File: src/rtl/spi_master_regs.sv
// Register-mapped SPI master behind a bus2ip/ip2bus register slave.
// CTRL/STATUS/TXDATA/RXDATA feed a single-slave, MSB-first shift engine with CPOL/CPHA and a clock divider.
module spi_master_regs #(
  parameter int         DATA_WIDTH   = 8,
  parameter logic [7:0] CLKDIV_RESET = 8'd4
) (
  input  logic         bus2ip_clk,
  input  logic         bus2ip_reset,
  input  logic [31:0]  bus2ip_data,
  input  logic [3:0]   bus2ip_wrce,
  input  logic [3:0]   bus2ip_rdce,
  output logic [127:0] ip2bus_data,
  output logic         ip2bus_wrack,
  output logic         ip2bus_rdack,
  output logic         spi_sclk,
  output logic         spi_mosi,
  input  logic         spi_miso,
  output logic         spi_ss_n,
  output logic         irq
);

  localparam logic [1:0] ST_IDLE  = 2'd0;
  localparam logic [1:0] ST_LEAD  = 2'd1;
  localparam logic [1:0] ST_SHIFT = 2'd2;
  localparam logic [1:0] ST_TRAIL = 2'd3;
  localparam logic [6:0] LAST_EDGE = 7'(2 * DATA_WIDTH - 1);

  // Register file state
  logic                  ctrl_en_q, ctrl_en_d;
  logic                  ctrl_cpol_q, ctrl_cpol_d;
  logic                  ctrl_cpha_q, ctrl_cpha_d;
  logic                  ctrl_ie_q, ctrl_ie_d;
  logic [7:0]            ctrl_div_q, ctrl_div_d;
  logic                  rx_valid_q, rx_valid_d;
  logic                  overrun_q, overrun_d;
  logic                  tx_drop_q, tx_drop_d;
  logic [DATA_WIDTH-1:0] txdata_q, txdata_d;
  logic [DATA_WIDTH-1:0] rxdata_q, rxdata_d;

  // Bus handshake state
  logic                  wr_seen_q, wr_seen_d;
  logic                  rd_seen_q, rd_seen_d;
  logic                  wrack_q, wrack_d;
  logic                  rdack_q, rdack_d;

  // Shift engine state
  logic [1:0]            state_q, state_d;
  logic [7:0]            cnt_q, cnt_d;
  logic [6:0]            edge_q, edge_d;
  logic                  tog_q, tog_d;
  logic                  lat_cpol_q, lat_cpol_d;
  logic                  lat_cpha_q, lat_cpha_d;
  logic [7:0]            lat_div_q, lat_div_d;
  logic [DATA_WIDTH-1:0] tx_shift_q, tx_shift_d;
  logic [DATA_WIDTH-1:0] rx_shift_q, rx_shift_d;
  logic                  mosi_q, mosi_d;

  // Decoded strobes
  logic                  wr_active, wr_pulse, wr_onehot, wr_ok;
  logic                  rd_active, rd_pulse;
  logic                  we_ctrl, we_status, we_tx;
  logic                  busy, tx_accept, tx_reject, xfer_done, sample_edge;
  logic [DATA_WIDTH-1:0] wr_frame, rx_shifted;
  logic [31:0]           ctrl_word, status_word, tx_word, rx_word;
  logic                  unused_bits;

  assign unused_bits = ^bus2ip_data;

  always_comb begin
    wr_active = |bus2ip_wrce;
    wr_pulse  = wr_active & ~wr_seen_q;
    wr_onehot = (bus2ip_wrce & (bus2ip_wrce - 4'd1)) == 4'd0;
    wr_ok     = wr_pulse & wr_onehot;
    rd_active = |bus2ip_rdce;
    rd_pulse  = rd_active & ~rd_seen_q;
    we_ctrl   = wr_ok & bus2ip_wrce[0];
    we_status = wr_ok & bus2ip_wrce[1];
    we_tx     = wr_ok & bus2ip_wrce[2];
    busy      = state_q != ST_IDLE;
    tx_accept = we_tx & ctrl_en_q & ~busy;
    tx_reject = we_tx & ~tx_accept;
    wr_frame  = bus2ip_data[DATA_WIDTH-1:0];
  end

  // The seen flags rise with the ack and drop only once the strobe returns to zero.
  always_comb begin
    wrack_d   = wr_pulse;
    rdack_d   = rd_pulse;
    wr_seen_d = wr_active;
    rd_seen_d = rd_active;
  end

  always_comb begin
    ctrl_en_d   = ctrl_en_q;
    ctrl_cpol_d = ctrl_cpol_q;
    ctrl_cpha_d = ctrl_cpha_q;
    ctrl_ie_d   = ctrl_ie_q;
    ctrl_div_d  = ctrl_div_q;
    txdata_d    = txdata_q;
    if (we_ctrl) begin
      ctrl_en_d   = bus2ip_data[0];
      ctrl_cpol_d = bus2ip_data[1];
      ctrl_cpha_d = bus2ip_data[2];
      ctrl_ie_d   = bus2ip_data[3];
      ctrl_div_d  = bus2ip_data[15:8];
    end
    if (tx_accept) begin
      txdata_d = wr_frame;
    end
  end

  // Completion is applied after the W1C so a coincident clear of rx_valid loses.
  always_comb begin
    rx_valid_d = rx_valid_q;
    overrun_d  = overrun_q;
    tx_drop_d  = tx_drop_q;
    rxdata_d   = rxdata_q;
    if (we_status) begin
      if (bus2ip_data[1]) rx_valid_d = 1'b0;
      if (bus2ip_data[2]) overrun_d  = 1'b0;
      if (bus2ip_data[3]) tx_drop_d  = 1'b0;
    end
    if (tx_reject) begin
      tx_drop_d = 1'b1;
    end
    if (xfer_done) begin
      rxdata_d   = rx_shift_q;
      overrun_d  = overrun_d | rx_valid_q;
      rx_valid_d = 1'b1;
    end
  end

  always_comb begin
    state_d    = state_q;
    cnt_d      = cnt_q;
    edge_d     = edge_q;
    tog_d      = tog_q;
    lat_cpol_d = lat_cpol_q;
    lat_cpha_d = lat_cpha_q;
    lat_div_d  = lat_div_q;
    tx_shift_d = tx_shift_q;
    rx_shift_d = rx_shift_q;
    mosi_d     = mosi_q;
    xfer_done  = 1'b0;
    rx_shifted    = rx_shift_q << 1;
    rx_shifted[0] = spi_miso;
    // Even edge_q means the upcoming toggle is a leading edge.
    sample_edge = ~edge_q[0] ^ lat_cpha_q;
    case (state_q)
      ST_IDLE: begin
        if (tx_accept) begin
          state_d    = ST_LEAD;
          cnt_d      = ctrl_div_q;
          edge_d     = 7'd0;
          tog_d      = 1'b0;
          lat_cpol_d = ctrl_cpol_q;
          lat_cpha_d = ctrl_cpha_q;
          lat_div_d  = ctrl_div_q;
          rx_shift_d = '0;
          if (ctrl_cpha_q) begin
            tx_shift_d = wr_frame;
          end else begin
            mosi_d     = wr_frame[DATA_WIDTH-1];
            tx_shift_d = wr_frame << 1;
          end
        end
      end
      ST_LEAD: begin
        if (cnt_q == 8'd0) begin
          state_d = ST_SHIFT;
          cnt_d   = lat_div_q;
        end else begin
          cnt_d = cnt_q - 8'd1;
        end
      end
      ST_SHIFT: begin
        if (cnt_q == 8'd0) begin
          cnt_d  = lat_div_q;
          tog_d  = ~tog_q;
          edge_d = edge_q + 7'd1;
          if (sample_edge) begin
            rx_shift_d = rx_shifted;
          end else begin
            mosi_d     = tx_shift_q[DATA_WIDTH-1];
            tx_shift_d = tx_shift_q << 1;
          end
          if (edge_q == LAST_EDGE) begin
            state_d = ST_TRAIL;
          end
        end else begin
          cnt_d = cnt_q - 8'd1;
        end
      end
      ST_TRAIL: begin
        if (cnt_q == 8'd0) begin
          state_d   = ST_IDLE;
          mosi_d    = 1'b0;
          xfer_done = 1'b1;
        end else begin
          cnt_d = cnt_q - 8'd1;
        end
      end
      default: state_d = ST_IDLE;
    endcase
  end

  always_ff @(posedge bus2ip_clk) begin
    if (bus2ip_reset) begin
      ctrl_en_q   <= 1'b0;
      ctrl_cpol_q <= 1'b0;
      ctrl_cpha_q <= 1'b0;
      ctrl_ie_q   <= 1'b0;
      ctrl_div_q  <= CLKDIV_RESET;
      rx_valid_q  <= 1'b0;
      overrun_q   <= 1'b0;
      tx_drop_q   <= 1'b0;
      txdata_q    <= '0;
      rxdata_q    <= '0;
      wr_seen_q   <= 1'b0;
      rd_seen_q   <= 1'b0;
      wrack_q     <= 1'b0;
      rdack_q     <= 1'b0;
      state_q     <= ST_IDLE;
      cnt_q       <= 8'd0;
      edge_q      <= 7'd0;
      tog_q       <= 1'b0;
      lat_cpol_q  <= 1'b0;
      lat_cpha_q  <= 1'b0;
      lat_div_q   <= 8'd0;
      tx_shift_q  <= '0;
      rx_shift_q  <= '0;
      mosi_q      <= 1'b0;
    end else begin
      ctrl_en_q   <= ctrl_en_d;
      ctrl_cpol_q <= ctrl_cpol_d;
      ctrl_cpha_q <= ctrl_cpha_d;
      ctrl_ie_q   <= ctrl_ie_d;
      ctrl_div_q  <= ctrl_div_d;
      rx_valid_q  <= rx_valid_d;
      overrun_q   <= overrun_d;
      tx_drop_q   <= tx_drop_d;
      txdata_q    <= txdata_d;
      rxdata_q    <= rxdata_d;
      wr_seen_q   <= wr_seen_d;
      rd_seen_q   <= rd_seen_d;
      wrack_q     <= wrack_d;
      rdack_q     <= rdack_d;
      state_q     <= state_d;
      cnt_q       <= cnt_d;
      edge_q      <= edge_d;
      tog_q       <= tog_d;
      lat_cpol_q  <= lat_cpol_d;
      lat_cpha_q  <= lat_cpha_d;
      lat_div_q   <= lat_div_d;
      tx_shift_q  <= tx_shift_d;
      rx_shift_q  <= rx_shift_d;
      mosi_q      <= mosi_d;
    end
  end

  always_comb begin
    ctrl_word   = 32'h0;
    status_word = 32'h0;
    tx_word     = 32'h0;
    rx_word     = 32'h0;
    ctrl_word[0]     = ctrl_en_q;
    ctrl_word[1]     = ctrl_cpol_q;
    ctrl_word[2]     = ctrl_cpha_q;
    ctrl_word[3]     = ctrl_ie_q;
    ctrl_word[15:8]  = ctrl_div_q;
    status_word[0]   = busy;
    status_word[1]   = rx_valid_q;
    status_word[2]   = overrun_q;
    status_word[3]   = tx_drop_q;
    tx_word[DATA_WIDTH-1:0] = txdata_q;
    rx_word[DATA_WIDTH-1:0] = rxdata_q;
  end

  // Idle sclk follows the live CPOL; during a transfer it follows the latched copy.
  assign ip2bus_data  = {rx_word, tx_word, status_word, ctrl_word};
  assign ip2bus_wrack = wrack_q;
  assign ip2bus_rdack = rdack_q;
  assign spi_ss_n     = ~busy;
  assign spi_sclk     = busy ? (lat_cpol_q ^ tog_q) : ctrl_cpol_q;
  assign spi_mosi     = mosi_q;
  assign irq          = rx_valid_q & ctrl_ie_q;

endmodule

File: config.mk
export PLATFORM = asap7
export DESIGN_NAME = spi_master_regs
export DESIGN_NICKNAME = d
export VERILOG_FILES = /design/src/rtl/spi_master_regs.sv
export SDC_FILE = /design/constraint.sdc
export NUM_CORES = 1
export LEC_CHECK = 0
export CAP_MARGIN = 20
export CORE_MARGIN = 0.75
export CORE_UTILIZATION = 60
export CORNER = BC
export CTS_CLUSTER_DIAMETER = 10
export DETAILED_ROUTE_END_ITERATION = 12
export DONT_BUFFER_PORTS = 1
export PLACE_DENSITY = 0.78
export RECOVER_POWER = 100
export SLEW_MARGIN = 0
export SYNTH_ARGS = -nofsm -noshare
export SYNTH_HDL_FRONTEND = slang
export SYNTH_SLANG_ARGS = --single-unit
export TNS_END_PERCENT = 5
File: constraint.sdc
# times in ps, capacitances in fF
create_clock -name bus2ip_clk -period 230 [get_ports bus2ip_clk]
set_input_delay 46 -clock bus2ip_clk [delete_from_list [all_inputs] [get_ports bus2ip_clk]]
set_output_delay 46 -clock bus2ip_clk [all_outputs]
set_load 5 [all_outputs]
==> results.sh, run 1 <==
export IMPL_die_h_um=11.9
export IMPL_worst_ep_required_time_ps=184
export IMPL_worstPathArrival_ps=176
export IMPL_drive_gt1_share_pct=25.5
export IMPL_cts_clk_slew_worst_paths_ps=31
export IMPL_power_per_cell_area_mw_per_mm2=15800
export IMPL_crit_buf_inv=1
export IMPL_max_freq_mhz=4500
export IMPL_dr_wl_m4_um=160
export IMPL_via_per_inst=7.07
export IMPL_async_reset_ff_share_pct=0
export IMPL_nets=599
export IMPL_grt_pass1_vias=4013
export IMPL_nFillCells=611
export IMPL_synth_top_area_share_pct=36.1
export IMPL_ir_drop_mv=7.35
export IMPL_hold_viol=0
export IMPL_syn_to_final_growth_pct=3.14
export IMPL_coreArea_sq_um=106
export IMPL_dr_wl_m3_um=555
export IMPL_gr_total_overflow=0
export IMPL_p_leak_nw=42.0
export IMPL_finalSetupViolations=0
export IMPL_drc=0
export IMPL_start_kind="flip-flop"
export IMPL_portBuffers=0
export IMPL_hp_start="bus2ip_data[2]"
export IMPL_vias=4505
export IMPL_ff2ff_path_depth=7
export IMPL_drtPass1Iterations=3
export IMPL_hp_class="in -> reg"
export IMPL_dieArea_sq_um=141
export IMPL_max_cap_violations=0
export IMPL_place_hpwl_um=864
export IMPL_grt_pass1_wl_mm=1.88
export IMPL_rrSetupSlack_ps=10
export IMPL_finish_utilization_pct=62.6
export IMPL_final_period_utilization_pct=96.5
export IMPL_netlist_instances=545
export IMPL_r2r_start="state_q[1]"
export IMPL_drt_m2_wl_um=441
export IMPL_ys_seq_area_share_pct=36.1
export IMPL_cts_sinks=80
export IMPL_worst_slew_pin_slew_ps=81.6
export IMPL_grt_max_degree=25
export IMPL_path_cells="NAND2x2 -> BUFx6f -> AND2x4 -> AO21x2"
export IMPL_critPathCaptureType="output port"
export IMPL_synthTopCellsByArea="DFFHQNx1 (36%), BUFx2 (14%), OA211x2 (9.4%)"
export IMPL_synthTopCellsByCount="BUFx2 (128), DFFHQNx1 (80), INVx1 (55)"
export IMPL_crit_slowest_cell="DFFHQNx2"
export IMPL_slowest_delay_ps=50
export IMPL_ys_ff_latch=80
export IMPL_skew_ps=6.61
export IMPL_r2r_end="edge_q[5]"
export IMPL_worstSkewPairLatency_ps=51
export IMPL_clockRootBuffer="BUFx2"
export IMPL_ys_flop_type="DFFHQNx1"
export IMPL_crit_type="reg -> out"
export IMPL_drt_wirelength_per_cell_um=1.93
export IMPL_cts_tree="built"
export IMPL_die_width_um=11.9
export IMPL_diodes=0
export IMPL_wirelength_mm=1.23
export IMPL_whs_endpoint="ctrl_cpha_q"
export IMPL_slew_headroom_pct=74.5
export IMPL_syn_avg_cell_area_sq_um=0.119
export IMPL_pin_count=177
export IMPL_cts_path_max_buffers=2
export IMPL_rows=38
export IMPL_yosys_warnings=1
export IMPL_worst_path_max_fanout=17
export IMPL_post_synth_top_count_cell="BUFx2"
export IMPL_antenna_left=0
export IMPL_status="finished clean"
export IMPL_synth_top_area_cell="DFFHQNx1"
export IMPL_critPathTopFamily="flip-flops"
export IMPL_slew_viol_final=0
export IMPL_holdPathStages=1
export IMPL_gp_congestion=0.550
export IMPL_track_usage_pct=10.4
export IMPL_start_util_pct=60.7
export IMPL_finalSetupTns_ps=0
export IMPL_htreeDepth=3
export IMPL_numCtsBuffers=9
export IMPL_finalCriticalPeriod_ps=222
export IMPL_syn_cell_area_sq_um=64.6
export IMPL_synth_cell_types=36
export IMPL_drt_initial_drc_count=93
-- registers in the layout, summed over array words and instances (netlist names), 2 cells and up --
name and cells:
edge_q 7, rx_shift_q 8, lat_div_q 8, ctrl_div_q 8, txdata_q 8, tx_shift_q 8, state_q 2, rxdata_q 8
cnt_q 8
-- layout make-up --
cell class	instances	area (sq um)	share of cell area (%)
clock buffers	14	1.95	2.93
clock inverters	2	0.146	0.219
inverters	56	2.48	3.72
multi-input cells	274	28.9	43.3
flip-flops and latches	80	23.4	35.1
well taps	76	2.22	3.33
tie cells	96	4.20	6.30
repair buffers	39	3.41	5.12
-- layout by cell type, fill, tap and decap left out, types with 6 or more instances in the layout --
| master | instances |
|---|---|
| AND2x2 | 7 |
| AND3x1 | 15 |
| AND4x1 | 7 |
| AO21x1 | 24 |
| AOI21x1 | 13 |
| BUFx2 | 22 |
| BUFx3 | 24 |
| DFFHQNx1 | 78 |
| INVx1 | 55 |
| NAND2x1 | 49 |
| NOR2x1 | 11 |
| OA211x2 | 52 |
| OAI22x1 | 9 |
| OR2x2 | 6 |
| OR3x1 | 24 |
| OR4x1 | 12 |
| TIELOx1 | 96 |
-- repair_timing --
action,4_1_cts,5_1_grt
pin swaps,0,0
hold buffers,3,8
resized for setup,5,4
gates cloned,0,0
endpoints found under the hold margin,17,11
setup buffers,3,2
setup endpoints to repair,1,2
-- layer usage --
metal | global-route usage [%] | up-vias | part of all wire, %
M7 | 0 | - | 0
M6 | 0 | 0 | 0
M5 | 4.19 | 0 | 5.9
M4 | 4.01 | 101 | 13
M3 | 19.1 | 365 | 45
M2 | 23.9 | 2359 | 36
M1 | - | 1680 | -
-- through the flow --
stage	area (sq um)	cells	hold WS, ps	total power [mW]	setup WS [ps]
finish	66.6	637	3.33	1.05	7.97
global placement	63.0	605	32.4	0.652	12.8
floorplan	68.7	640	31.9	0.691	16.6
global route	66.6	637	0.0646	1.07	-0.0312
CTS	65.7	627	0.171	1.05	0.954
detailed placement	63.0	605	32.4	0.653	9.96
-- power breakdown --
part	total (mW)	internal, mW	switching [mW]
clock network	0.410	0.218	0.192
logic	0.113	0.0199	0.0935
registers	0.529	0.526	0.00287
total	1.05	0.764	0.288
-- cell families (layout without fill, tap and decap cells) --
family / Yosys count / after routing / synth area share (%)
buffers and inverters: 190 / 111 / 19.3
and+or+nand+nor: 142 / 142 / 20.2
AOI/OAI and AO/OA: 123 / 123 / 22.2
DFF: 80 / 80 / 36.1
xor gates and xnor gates: 7 / 7 / 1.74
adders and majority gates: 2 / 2 / 0.406
other: 1 / 96 / 0.0677
-- worst max-delay path by stage --
stage	endpoint	slack, ps	depth (start not counted)	startpoint
after floorplan	edge_q[6]	17	7	cnt_q[0]
after global placement	edge_q[5]	13	5	state_q[1]
after detailed placement	edge_q[5]	10	5	state_q[1]
after CTS	spi_sclk	1	4	state_q[0]
after global routing	spi_sclk	-0.03	4	state_q[0]
final	spi_sclk	8	4	state_q[0]
Power figures use the tool's default switching activity.
==> inputs of run 2 (changes only) <==
--- a/config.mk
+++ b/config.mk
@@ -7,8 +7,10 @@
 export LEC_CHECK = 0
 export CAP_MARGIN = 20
+export CORE_ASPECT_RATIO = 0.75
 export CORE_MARGIN = 0.75
 export CORE_UTILIZATION = 60
 export CORNER = BC
 export CTS_CLUSTER_DIAMETER = 10
+export CTS_CLUSTER_SIZE = 28
 export DETAILED_ROUTE_END_ITERATION = 12
 export DONT_BUFFER_PORTS = 1
==> constraint.sdc (replaced) <==
# times in ps, capacitances in fF
create_clock -name bus2ip_clk -period 230 [get_ports bus2ip_clk]
set_input_delay 11.5 -clock bus2ip_clk [delete_from_list [all_inputs] [get_ports bus2ip_clk]]
set_output_delay 11.5 -clock bus2ip_clk [all_outputs]
set_load 5 [all_outputs]
==> run 2 against run 1 <==
Effect of this change:
- flip-flop and latch count unchanged
- clock power shrank 5%
- via count rose by 5.2%
- largest cell class unchanged
- highest routed layer unchanged
==> results.sh, run 2 (synthesis gave the netlist of run 1 again) <==
export IMPL_status="finished clean"
export IMPL_place_hpwl_um=891
export IMPL_via_per_inst=7.01
export IMPL_worstPathArrival_ps=259
export IMPL_dr_wl_m3_um=572
export IMPL_ir_drop_mv=5.52
export IMPL_final_cell_mix="TIELOx1 (96), DFFHQNx1 (80), BUFx2 (74), INVx1 (55), OA211x2 (52)"
export IMPL_power_share_clock_pct=37.2
export IMPL_coreArea_sq_um=106
export IMPL_p_leak_nw=43.5
export IMPL_slew_viol_final=0
export IMPL_final_period_utilization_pct=95.0
export IMPL_drt_initial_drc_count=97
export IMPL_crit_type="reg -> reg"
export IMPL_rows=33
export IMPL_diodes=0
export IMPL_swShare_pct=28.1
export IMPL_cts_path_max_buffers=2
export IMPL_wirelength_mm=1.29
export IMPL_combPwrFrac_pct=12.5
export IMPL_layout_cells_most_common="TIELOx1"
export IMPL_max_freq_mhz=4580
export IMPL_max_cap_violations=0
export IMPL_worst_ep_required_time_ps=271
export IMPL_start_kind="flip-flop"
export IMPL_portBuffers=0
export IMPL_track_usage_pct=11.1
export IMPL_worst_slew_pin_slew_ps=120
export IMPL_start_util_pct=60.7
export IMPL_p_seq_share_pct=50.3
export IMPL_gp_congestion=0.560
export IMPL_drtPass1Iterations=4
export IMPL_cts_sinks=80
export IMPL_cts_tree="built"
export IMPL_drc=0
export IMPL_grt_pass1_vias=4493
export IMPL_hold_viol=0
export IMPL_htreeDepth=3
export IMPL_power_mw=1.05
export IMPL_syn_to_final_growth_pct=7.34
export IMPL_drive_gt1_share_pct=30.8
export IMPL_power_switching_uw=296
export IMPL_finalSetupViolations=0
export IMPL_skew_ps=3.01
export IMPL_grt_max_degree=32
export IMPL_finalCriticalPeriod_ps=219
export IMPL_rsz0062_at_grt="false"
export IMPL_drt_m2_wl_um=446
export IMPL_slew_headroom_pct=62.5
export IMPL_p_int_uw=757
export IMPL_dr_wl_m4_um=180
export IMPL_critPathCaptureType="flip-flop"
export IMPL_vias=4740
export IMPL_nets=648
export IMPL_cts_repair_resized=0
export IMPL_drt_wirelength_per_cell_um=1.90
export IMPL_numCtsBuffers=9
export IMPL_grt_pass1_wl_mm=2.04
export IMPL_power_per_cell_area_mw_per_mm2=15200
export IMPL_worst_path_max_fanout=8
export IMPL_die_width_um=13.5
export IMPL_antenna_left=0
export IMPL_clockRootBuffer="BUFx4"
export IMPL_hp_class="in -> reg"
export IMPL_die_h_um=10.5
export IMPL_finalSetupTns_ps=0
export IMPL_highest_layer="M5"
export IMPL_cts_clk_slew_worst_paths_ps=19
export IMPL_gr_total_overflow=0
export IMPL_worstSkewPairLatency_ps=48
export IMPL_dieArea_sq_um=141
export IMPL_pin_count=177
## run 2: worst paths after layout
path                  start             to  slack (ps)  depth (start not counted)
min reg2reg   rx_shift_q[7]  rx_shift_q[7]          39                          1
max                cnt_q[2]  rx_shift_q[0]          11                          6
min          bus2ip_data[6]    txdata_q[6]           1                          3
max reg2reg        cnt_q[2]  rx_shift_q[0]          11                          6
## run 2: metrics by stage
step	util, %	cell area (sq um)	hold slack (ps)	cells	worst slack (ps)
after detailed placement	58.9	62.7	11.7	594	10.3
final	65.2	69.3	1.45	676	11.4
after CTS	65.2	69.3	0.0603	674	3.79
after global routing	65.2	69.3	0.497	676	6.61
after global placement	58.9	62.7	11.6	594	12.9
after floorplan	-	68.7	12.9	640	16.6
## run 2: cell type report
cell class                 count  area [sq um]
clock inverter                 3         0.248
multi-input combinational    274          28.7
inverter                      56          2.46
tie                           96          4.20
sequential                    80          23.3
fill                         566          37.0
timing repair buffer          88          6.77
clock buffer                  13          1.74
tap                           66          1.92
## run 2: worst max-delay path: stages, from the launching register on
cell,delay [ps]
DFFHQNx1,48
AND4x1,36
BUFx3,22
NAND2x1,20
OR3x1,49
OAI22x1,17
BUFx2,17
## run 2: power by group through the flow
stage          combinational (mW)  clock (mW)  sequential, mW
2_1_floorplan               0.142           0           0.549
3_3_place_gp                0.102           0           0.549
3_5_place_dp                0.103           0           0.550
4_1_cts                     0.130       0.394           0.529
5_1_grt                     0.136       0.407           0.529
6_report                    0.132       0.391           0.529
## run 2: what timing repair did
item                                    in CTS  in global routing
setup buffers                                0                  2
endpoints found under the setup margin       0                  2
endpoints found under the hold margin       58                  0
hold buffers                                64                  0
## run 2: layer usage
layer,GRT usage (%),up-vias
M7,0,-
M6,0,0
M5,4.68,0
M4,4.68,114
M3,20.7,425
M2,24.8,2423
M1,-,1778
==> inputs of run 3 (changes only) <==
ABC_AREA = 1   (was not set)
==> run 3 against run 2 <==
Effect of this change:
- largest cell class unchanged
- clock power rose by 26%
- highest routed layer unchanged
- sequential share of layout area shrank 3.9 points
- maximum frequency fell by 3.1%
- synthesized area grew 12%
- largest power group unchanged
- flip-flop and latch count is the same
- die area up 10%
- register-to-register slack worse by 7 ps
==> results.sh, run 3 <==
export IMPL_multi_input_area_sq_um=35.6
export IMPL_dpl_cell_count=662
export IMPL_yosys_warnings=1
export IMPL_cts_tree="built"
export IMPL_gp_congestion=0.571
export IMPL_antenna_left=0
export IMPL_hold_viol=0
export IMPL_skew_ps=3.43
export IMPL_startpoint="cnt_q[5]"
export IMPL_finish_utilization_pct=67.5
export IMPL_hp_class="in -> reg"
export IMPL_track_usage_pct=11.2
export IMPL_syn_avg_cell_area_sq_um=0.118
export IMPL_drive_gt1_share_pct=33.0
export IMPL_synth_top_area_cell="DFFHQNx1"
export IMPL_coreArea_sq_um=116
export IMPL_synth_top_area_share_pct=32.4
export IMPL_max_cap_violations=0
export IMPL_post_synth_top_count_cell="BUFx2"
export IMPL_numCtsBuffers=9
export IMPL_drc=0
export IMPL_ys_seq_area_share_pct=32.4
export IMPL_clockRootBuffer="BUFx4"
export IMPL_place_hpwl_um=977
export IMPL_worstSkewPairLatency_ps=48
export IMPL_cts_sinks=80
export IMPL_layout_cells_most_common="TIELOx1"
export IMPL_final_cell_mix="TIELOx1 (96), DFFHQNx1 (80), BUFx2 (79), OA21x2 (67), INVx1 (64)"
export IMPL_power_per_cell_area_mw_per_mm2=15900
export IMPL_gr_total_overflow=0
export IMPL_slew_viol_final=0
export IMPL_netlist_instances=613
export IMPL_synthTopCellsByCount="BUFx2 (125), DFFHQNx1 (80), INVx1 (67), OA21x2 (67), AOI21x1 (44)"
export IMPL_cts_path_max_buffers=2
export IMPL_max_freq_mhz=4430
export IMPL_htreeDepth=3
export IMPL_synth_cell_types=32
export IMPL_rsz0062_at_grt="false"
export IMPL_grt_pass1_wl_mm=2.23
export IMPL_worstPathArrival_ps=266
export IMPL_critPathCaptureType="flip-flop"
export IMPL_nets=723
export IMPL_p_leak_nw=48.8
export IMPL_worst_path_max_fanout=11
export IMPL_path_cells="NAND2x1 -> NOR3x2 -> NAND3x2 -> INVx5 -> NAND2x2 -> BUFx2 -> OA21x2 -> OA21x2"
export IMPL_pin_count=177
export IMPL_nFillCells=539
export IMPL_wirelength_mm=1.38
export IMPL_crit_slowest_cell="DFFHQNx1"
export IMPL_crit_buf_inv=2
export IMPL_worst_slew_pin_slew_ps=159
export IMPL_slew_headroom_pct=50.2
export IMPL_start_kind="flip-flop"
export IMPL_status="finished clean"
export IMPL_crit_type="reg -> reg"
export IMPL_final_period_utilization_pct=98.1
export IMPL_power_mw=1.24
export IMPL_grt_max_degree=40
export IMPL_portBuffers=0
export IMPL_syn_to_final_growth_pct=8.64
export IMPL_r2r_start="cnt_q[5]"
export IMPL_grt_pass1_vias=4808
export IMPL_slowest_delay_ps=47
export IMPL_worst_ep_required_time_ps=270
export IMPL_ff_latch_area_sq_um=23.3
export IMPL_ys_ff_latch=80
export IMPL_final_cells=753
export IMPL_async_reset_ff_share_pct=0
export IMPL_diodes=0
export IMPL_die_h_um=11.0
export IMPL_finalSetupTns_ps=0
export IMPL_ir_drop_mv=5.59
export IMPL_vias=5010
export IMPL_drt_initial_drc_count=108
export IMPL_rows=34
export IMPL_ys_flop_type="DFFHQNx1"
export IMPL_finalSetupViolations=0
export IMPL_drt_wirelength_per_cell_um=1.83
export IMPL_start_util_pct=62.1
export IMPL_hp_start="bus2ip_data[3]"
export IMPL_via_per_inst=6.65
export IMPL_critPathTopFamily="simple AND/OR/NAND/NOR gates"
export IMPL_critPathMostFrequentCell="OA21x2"
export IMPL_cts_clk_slew_worst_paths_ps=20
export IMPL_dieArea_sq_um=156
export IMPL_syn_cell_area_sq_um=72.1
export IMPL_die_width_um=14.2
export IMPL_drtPass1Iterations=4
export IMPL_finalCriticalPeriod_ps=226
export IMPL_synthTopCellsByArea="DFFHQNx1 (32%), BUFx2 (13%), OA21x2 (9.5%)"
## run 3: changes by cell type after synthesis, moves of 10 or more
| cell | before | now |
|---|---|---|
| NAND2x1 | 50 | 31 |
| OR3x1 | 24 | 1 |
| INVx1 | 55 | 67 |
| AND2x2 | 8 | 21 |
| AOI21x1 | 13 | 44 |
| OR4x1 | 12 | 2 |
| NOR2x1 | 11 | 38 |
| OA21x2 | 5 | 67 |
| OA211x2 | 52 | 4 |
| NAND3x1 | 1 | 17 |
| OAI21x1 | 5 | 27 |
## run 3: what timing repair did
item,CTS,global route
setup endpoints to repair,2,9
hold buffers,75,0
endpoints found under the hold margin,71,0
pin swaps,0,0
resized for setup,4,3
setup buffers,0,0
## run 3: power breakdown
group / leakage, nW / switching, mW / internal, mW / total, mW
combinational: 33.3 / 0.146 / 0.0640 / 0.210
sequential: 13.1 / 0.00666 / 0.534 / 0.541
clock: 2.38 / 0.191 / 0.304 / 0.494
## run 3: path summary, 6_finish.rpt
path	end	slack, ps	cells past startpoint
hold reg to reg	lat_div_q[0]	34	1
hold / removal	txdata_q[3]	4	4
setup / recovery	rxdata_q[2]	4	8
setup reg to reg	rxdata_q[2]	4	8
## run 3: routing by layer
metal / wire length, um / vias to the layer above / share of wire, % / global-route usage (%)
M1: - / 1920 / - / -
M2: 494 / 2604 / 36 / 24.2
M3: 625 / 384 / 45 / 21.0
M4: 179 / 102 / 13 / 5.25
M5: 78 / 0 / 5.7 / 4.40
M6: 0 / 0 / 0 / 0
M7: 0 / - / 0 / 0
## run 3: cell type report
cell class	count	share of cell area [%]
flip-flops and latches	80	29.8
clock buffers	15	3.28
inverters	71	4.15
tie cells	96	5.36
clock inverters	1	0.0931
multi-input cells	329	45.5
well taps	68	2.53
repair buffers	93	9.31
## run 3: logic make-up (layout without fill, tap and decap cells)
| logic type | Yosys count | in the layout | share of synthesized area, % |
|---|---|---|---|
| xor gates and xnor gates | 8 | 8 | 1.78 |
| buffers and inverters | 203 | 180 | 18.2 |
| DFF | 80 | 80 | 32.4 |
| AOI/OAI and AO/OA | 183 | 183 | 27.7 |
| other | 1 | 96 | 0.0607 |
| and+or+nand+nor | 138 | 138 | 19.9 |
## run 3: metrics by stage
step           worst slack, ps  instance area (sq um)  hold slack, ps
2_1_floorplan             14.1                   76.2            14.3
3_3_place_gp              5.87                   70.1            10.2
3_5_place_dp              2.95                   70.1            11.8
4_1_cts                   2.55                   78.3           0.808
5_1_grt                  0.949                   78.3            1.45
6_report                  4.36                   78.3            3.56
## run 3: tightest hold or removal path: stages
cell    delay (ps)
BUFx2           10
BUFx2           14
OA21x2          17
OA21x2          11
